[src/rtl/ncl_pkg.sv]
// Shared types and constants for the NCL ring-boundary capture stage.
package ncl_pkg;

  typedef struct packed {
    logic r1;
    logic r0;
  } dual_rail_t;

  typedef enum logic {
    WAIT_DATA = 1'b0,
    WAIT_NULL = 1'b1
  } cap_state_e;

  localparam logic ACK_DATA = 1'b1;
  localparam logic ACK_NULL = 1'b0;

  // A dual-rail bit carries DATA when exactly one rail is high.
  function automatic logic is_data(input dual_rail_t b);
    return b.r1 ^ b.r0;
  endfunction

  // Both rails high is never a legal NCL encoding.
  function automatic logic is_illegal(input dual_rail_t b);
    return b.r1 & b.r0;
  endfunction

endpackage

[src/rtl/ncl_sync_vec.sv]
// Per-bit flop chain bringing asynchronous rails into the clk domain; resets to NULL (0).
module ncl_sync_vec #(
  parameter int unsigned W      = 32,
  parameter int unsigned STAGES = 2
) (
  input  logic         clk,
  input  logic         rst_n,
  input  logic [W-1:0] d,
  output logic [W-1:0] q
);

  logic [W-1:0] chain [STAGES];

  always_ff @(posedge clk or negedge rst_n) begin
    if (!rst_n) begin
      for (int i = 0; i < int'(STAGES); i++) chain[i] <= '0;
    end else begin
      chain[0] <= d;
      for (int i = 1; i < int'(STAGES); i++) chain[i] <= chain[i-1];
    end
  end

  assign q = chain[STAGES-1];

endmodule

[src/rtl/ncl_word_capture.sv]
// Clocked consumer at the NCL counter-ring output: captures DATA wavefronts as binary
// words, returns four-phase completion and checks the +1 sequence.
module ncl_word_capture
  import ncl_pkg::*;
#(
  parameter int unsigned WIDTH       = 32,
  parameter int unsigned SYNC_STAGES = 2,
  parameter int unsigned CHECK_INC   = 1
) (
  input  logic             clk,
  input  logic             init_n,
  input  logic [WIDTH-1:0] sum_r0,
  input  logic [WIDTH-1:0] sum_r1,
  output logic             sumcomp,
  output logic [WIDTH-1:0] out_data,
  output logic             out_valid,
  input  logic             out_ready,
  output logic [15:0]      word_cnt,
  output logic             illegal_err,
  output logic             seq_err
);

  logic [WIDTH-1:0] s_r0;
  logic [WIDTH-1:0] s_r1;

  ncl_sync_vec #(.W(WIDTH), .STAGES(SYNC_STAGES)) u_sync_r0 (
    .clk   (clk),
    .rst_n (init_n),
    .d     (sum_r0),
    .q     (s_r0)
  );

  ncl_sync_vec #(.W(WIDTH), .STAGES(SYNC_STAGES)) u_sync_r1 (
    .clk   (clk),
    .rst_n (init_n),
    .d     (sum_r1),
    .q     (s_r1)
  );

  // Completion trees over the synchronised rails.
  logic       all_data_c;
  logic       all_null_c;
  logic       illegal_c;
  dual_rail_t bit_c;

  always_comb begin
    all_data_c = 1'b1;
    illegal_c  = 1'b0;
    bit_c      = '0;
    for (int i = 0; i < int'(WIDTH); i++) begin
      bit_c.r1   = s_r1[i];
      bit_c.r0   = s_r0[i];
      all_data_c = all_data_c & is_data(bit_c);
      illegal_c  = illegal_c | is_illegal(bit_c);
    end
    all_null_c = ~|(s_r0 | s_r1);
  end

  cap_state_e state;
  cap_state_e state_next;
  logic       sumcomp_next;
  logic       load_c;
  logic       seq_hit_c;

  always_ff @(posedge clk or negedge init_n) begin
    if (!init_n) begin
      state   <= WAIT_DATA;
      sumcomp <= ACK_NULL;
    end else begin
      state   <= state_next;
      sumcomp <= sumcomp_next;
    end
  end

  always_comb begin
    state_next   = state;
    sumcomp_next = sumcomp;
    load_c       = 1'b0;
    case (state)
      WAIT_DATA: begin
        if (all_data_c && !illegal_c && (!out_valid || out_ready)) begin
          load_c       = 1'b1;
          sumcomp_next = ACK_DATA;
          state_next   = WAIT_NULL;
        end
      end
      WAIT_NULL: begin
        if (all_null_c) begin
          sumcomp_next = ACK_NULL;
          state_next   = WAIT_DATA;
        end
      end
      default: begin
        sumcomp_next = ACK_NULL;
        state_next   = WAIT_DATA;
      end
    endcase
  end

  // out_data always holds the last loaded word, so it doubles as the sequence reference.
  assign seq_hit_c = (CHECK_INC != 0) && (word_cnt != 16'd0) &&
                     (s_r1 != out_data + WIDTH'(1));

  always_ff @(posedge clk or negedge init_n) begin
    if (!init_n) begin
      out_data    <= '0;
      out_valid   <= 1'b0;
      word_cnt    <= '0;
      illegal_err <= 1'b0;
      seq_err     <= 1'b0;
    end else begin
      if (load_c) begin
        out_data  <= s_r1;
        out_valid <= 1'b1;
        word_cnt  <= word_cnt + 16'd1;
        if (seq_hit_c) seq_err <= 1'b1;
      end else if (out_valid && out_ready) begin
        out_valid <= 1'b0;
      end
      if (illegal_c) illegal_err <= 1'b1;
    end
  end

endmodule

[config.mk]
export PLATFORM = ihp-sg13g2
export DESIGN_NAME = ncl_word_capture
export DESIGN_NICKNAME = d
export VERILOG_FILES = /design/src/rtl/ncl_pkg.sv /design/src/rtl/ncl_sync_vec.sv /design/src/rtl/ncl_word_capture.sv
export SDC_FILE = /design/constraint.sdc
export NUM_CORES = 1
export LEC_CHECK = 0
export BUFFER_PORTS_ARGS = -buffer_cell sg13g2_buf_4
export CORE_UTILIZATION = 55
export CTS_CLUSTER_DIAMETER = 30
export CTS_CLUSTER_SIZE = 4
export DETAILED_ROUTE_END_ITERATION = 8
export PLACE_DENSITY = 0.91
export SLEW_MARGIN = 30
export SYNTH_ARGS = -nofsm -noshare
export SYNTH_HDL_FRONTEND = slang
export SYNTH_HIERARCHICAL = 1
export SYNTH_SLANG_ARGS = --single-unit
export TNS_END_PERCENT = 100
[constraint.sdc]
create_clock -name clk -period 2.1 [get_ports clk]
set_clock_uncertainty 0.1 [all_clocks]
set_input_delay 0.105 -clock clk [delete_from_list [all_inputs] [get_ports clk]]
set_output_delay 0.105 -clock clk [all_outputs]
set_load 0.02 [all_outputs]
Word-level counts from Yosys, hierarchy flattened

Index checks and enable logic that the tools add are counted.

Bitwise logic cells: 128
Multiplexer cells: 9
Eq/ne operators: 3
$add $sub $neg: 2
Reductions and logical operators: 12

Operator list:

| cell                    | count |
|---|---|
| $and A1 B1 Y1           | 63 |
| $add A32 B1 Y32 const B | 1 |
| $ne A32 B32 Y1          | 1 |
| $or A32 B32 Y32         | 1 |
| $reduce_or A32 Y1       | 1 |
| $xor A1 B1 Y1           | 32 |
| $or A1 B1 Y1            | 31 |
| $add A16 B1 Y16 const B | 1 |
| $reduce_bool A16 Y1     | 1 |
| $mux W1                 | 7 |
| $logic_and A1 B1 Y1     | 4 |
| $ne A2 B2 Y1 const B    | 2 |
| $pmux W1 S2             | 2 |
| $reduce_and A2 Y1       | 2 |
| $logic_not A1 Y1        | 2 |
| $reduce_bool A2 Y1      | 1 |
| $logic_or A1 B1 Y1      | 1 |
| $not A1 Y1              | 1 |

Output and inout port bits: 52
Bits in registers: 181
Input port bits: 67
Logic and storage cells: 165

Longest topological paths before layout

Depth in word-level cells: 38
Depth in mapped cells: 11
Gate-level depth less buffers: 8

Hierarchy

The synthesis kept the hierarchy.

By module, submodules not included:

| module           | area an instance (µm²) | times used | sequential area each (µm²) | cells an instance |
|---|---|---|---|---|
| ncl_word_capture | 6747.0                 | 1          | 2596.4                     | 422 |
| ncl_sync_vec     | 3367.5                 | 2          | 3135.3                     | 96 |

Least setup slack after synthesis

Ideal clock, no wire load.

Path type: flip-flop to flip-flop
Start: register u_sync_r1.chain (netlist bit u_sync_r1/q[30])
End: register word_cnt[15]
Setup slack: 298 ps
Path buffers: 3
Period minus slack after synthesis: 1802 ps
Required time: 1875 ps
Arrival time: 1577 ps
Stages on the path, launching flop included: 12
Setup time: 125 ps
Path through: dfrbpq_1 -> buf_1 -> buf_8 -> a22oi_1 -> nand4_1 -> or4_1 -> nor4_2 -> nand4_1 -> or2_1 -> buf_8 -> nor4_2 -> xor2_1

Longest elaborated chain between the ends: 8
Elaborated cells between the ends (all ways): 11
Those cells by class: mux (2); bitwise (6); reduce/logical (3)

Ends and longest elaborated chain:

| element                             | RTL line                | RTL |
|---|---|---|
| from (decl)                         | ncl_sync_vec.sv:12      | `logic [W-1:0] chain [STAGES];` |
| $and A1 B1 Y1                       | ncl_pkg.sv:24           | `return b.r1 & b.r0;` |
| $or A1 B1 Y1 (2 in series)          | ncl_word_capture.sv:54  | `illegal_c = illegal_c \| is_illegal(bit_c);` |
| $logic_not A1 Y1                    | ncl_word_capture.sv:81  | `if (all_data_c && !illegal_c && (!out_valid \|\| out_ready)) begin` |
| $logic_and A1 B1 Y1 * (2 in series) | ncl_word_capture.sv:81  |  |
| $mux W1 *                           | ncl_word_capture.sv:81  |  |
| $mux W1 *                           | ncl_word_capture.sv:79  | `case (state)` |
| to (signal assigned)                | ncl_word_capture.sv:115 | `word_cnt <= word_cnt + 16'd1;` |
| to (decl)                           | ncl_word_capture.sv:18  | `output logic [15:0] word_cnt,` |

Every way passes the cells marked *; elsewhere a longest branch is shown, timed or not.
A chain may end at the register's enable or synchronous reset.

Final worst setup path

Start: register u_sync_r1.chain (netlist bit u_sync_r1/q[23])
End: register word_cnt[15]

Longest elaborated chain between the ends: 15
Elaborated cells between the ends (all ways): 25
Those cells by class: mux (2); bitwise (20); reduce/logical (3)

Ends and longest elaborated chain:

| element                             | RTL line |
|---|---|
| $and A1 B1 Y1                       | ncl_pkg.sv:24 |
| $or A1 B1 Y1 (9 in series)          | ncl_word_capture.sv:54 |
| $logic_not A1 Y1                    | ncl_word_capture.sv:81 |
| $logic_and A1 B1 Y1 * (2 in series) | ncl_word_capture.sv:81 |
| $mux W1 *                           | ncl_word_capture.sv:81 |
| $mux W1 *                           | ncl_word_capture.sv:79 |

Marked as above.

==> metrics <==
first-pass GRT wire length 44.0 mm; outcome finished, violations left; Final Util 0.729; clock tree from TritonCTS built; largest net degree at the start of global routing 17; Hold Fails Final Rpt 0; HPWL after DPL 20.1 mm; IO Port Bufs 118; CP required 2.24 ns; Worst setup EP type flop; grt Metal2 use 0.305; most used routing layer Metal2; Placement Cell Area 14900 sq um; Slew HR 0.883; crit path time final 2.06 ns; peak supply drop 7.43 mV; Metal3 GRT Util 0.135; post-route Metal2 wirelength 16.0 mm; Post-Route WL 29.5 mm; Avg WL per Cell 35.4 microns; max_cap viols 0; mux cell area share after synthesis 0.0459; share of cells above drive strength 1 0.228; row cnt 41; Max Fanout on Critical Path 8; synth warn 5; Worst Tran Pin Value 0.293 ns; post-route ant nets 0; post-synth top area cell dfrbpq_1; fin crit share 0.983; CTS Root Buffer Type buf_8; CTS buffer count 49; main combinational cell family by area after synthesis simple AND/OR/NAND/NOR gates; failing checks max-fanout violations; critical path class reg2reg; Die H 192 microns; drt drc 0; FF+latch count, synth 181; GP Congestion 0.563; Worst setup SP type flop; antenna violations before repair 0; Initial DRC Count 626; # IOs 119; well-tap cell count 0; Post-Syn Area 13500 sq um; n_diodes 0; chip width 192 microns; Pins Over Slew Limit 0; sequential area share after synthesis 0.658; most frequent cells in the layout dfrbpq_1, buf_4, dlygate4sd3_1, buf_1, nor2_1; Final Instance Area 17600 sq um; final non-filler cell total 834; vias per cell 6.86; Initial Utilization 0.558; placed cell count 703; Achievable Freq 484 MHz; WL Metal4 2.36 mm; clk buf depth 3; Clk Latency, worst-skew pair 0.38 ns; r2r setup slk 0.04 ns; die area 36700 sq um; Worst Hold Class reg2reg; Metal3 wire length 10.8 mm; simple-gate share of the synthesized area 0.154; GRT overflow 0; CP arrival 2.21 ns; power per cell area 478 nW/um^2; final net count 892; fraction of the mapped netlist area in compound gates 0.0340; RSZ-0062 raised after global routing true; Syn Nets 681; final setup fails 0; CP peak stage delay 0.28 ns; most common cell after layout, fill and taps aside dfrbpq_1; total track usage 0.108; Synth top area share 0.658; Core ar. 24200 sq um; leakage 595 nW; Worst path top cell family by delay simple AND/OR/NAND/NOR gates; H-tree depth 5; max-fanout violation count 1; syn avg cell area 22.0 sq um; cell breakdown of the critical path a22oi_1 -> nand4_1 -> or4_1 -> nor4_2 -> nand4_1 -> or2_2 -> nor4_2 -> xor2_1; DR vias 5722; CTS sink count 181; CP max-delay cell or4_1; vias in the first global route 5672; buffer and inverter count on the worst path 0; Reg clk slew, reported paths 0.03 ns; drt first pass iters 5; XOR/XNOR share of the synthesized area 0.0474; Area growth syn-to-layout 30.8%; synth top area cells dfrbpq_1, mux2_1, buf_1; Metal4 Use GR 0.0108; synth unique cells 33; cells after synthesis 614
-- per-layer routing --
metal	share of wire	vias up
Metal1	-	2683
Metal4	0.080	35
Metal3	0.37	343
Metal5	0.012	-
Metal2	0.54	2661
-- registers in the layout, summed over array words and instances (netlist names), 16 cells and up --
name             flops
out_data            32
u_sync_r0/chain     32
u_sync_r0/q         32
u_sync_r1/chain     32
u_sync_r1/q         32
word_cnt            16
-- timing repair --
| action | 4_1_cts | 5_1_grt |
|---|---|---|
| endpoints found under the setup margin | 0 | 20 |
| hold buffers | 66 | 0 |
| hold endpoints to repair | 76 | 0 |
| gates resized for setup | 0 | 8 |
| setup buffers | 0 | 5 |
-- layout make-up --
class | count | area [sq um]
Timing Repair Buffer | 246 | 3310
Fill cell | 871 | 6550
Inverter | 13 | 70.8
Multi-Input combinational cell | 334 | 3820
Clock inverter | 11 | 59.9
Sequential cell | 181 | 8870
Clock buffer | 49 | 1500
-- synth_stat cells (all sizes together) --
master,n
nor4,34
o21ai,7
xnor2,21
a22oi,19
nand2,23
inv,13
nor2,50
xor2,23
nand4,28
and2,5
and3,8
nand3b,6
dfrbpq,181
buf,86
or4,3
nor2b,8
a21o,2
nand3,12
mux2,34
and4,5
nor3,21
or3,2
or2,8
a221oi,5
a21oi,10
-- cell families (layout without fill, tap and decap cells) --
family | Yosys count | count (layout)
xor gates and xnor gates | 44 | 44
AOI/OAI and AO/OA | 43 | 43
and+or+nand+nor | 213 | 213
muxes | 34 | 34
DFF | 181 | 181
buffers and inverters | 99 | 319
-- power breakdown --
part           internal (mW)  switching (mW)  total [mW]
Sequential              4.69          0.0595        4.75
Clock                   2.28            1.12        3.39
Combinational          0.168           0.129       0.297
Total                   7.13            1.30        8.43
-- path summary, 6_finish.rpt --
| check | cells past startpoint | from | to |
|---|---|---|---|
| worst max-delay path | 8 | u_sync_r1/q[23] | word_cnt[15] |
| worst min register to register | 0 | u_sync_r1/chain[32] | u_sync_r1/q[0] |
| min in group asynchronous | 2 | init_n | u_sync_r0/chain[53] |
| worst min-delay path | 0 | u_sync_r1/chain[32] | u_sync_r1/q[0] |
| max in group asynchronous | 5 | init_n | u_sync_r1/q[1] |
| worst max register to register | 8 | u_sync_r1/q[23] | word_cnt[15] |
-- per-stage QoR --
step	setup slack, ns	power, mW	TNS (ns)	hold WS [ns]
after global placement	0.163	4.96	0	0.0844
after global routing	-0.00424	8.62	-0.00777	0.0581
after CTS	0.00206	8.42	0	0.0744
after detailed placement	0.0264	4.98	0	0.0842
final	0.0359	8.43	0	0.0918
after floorplan	0.298	4.84	0	0.0372
No activity file was read; power rests on OpenSTA's default activity.
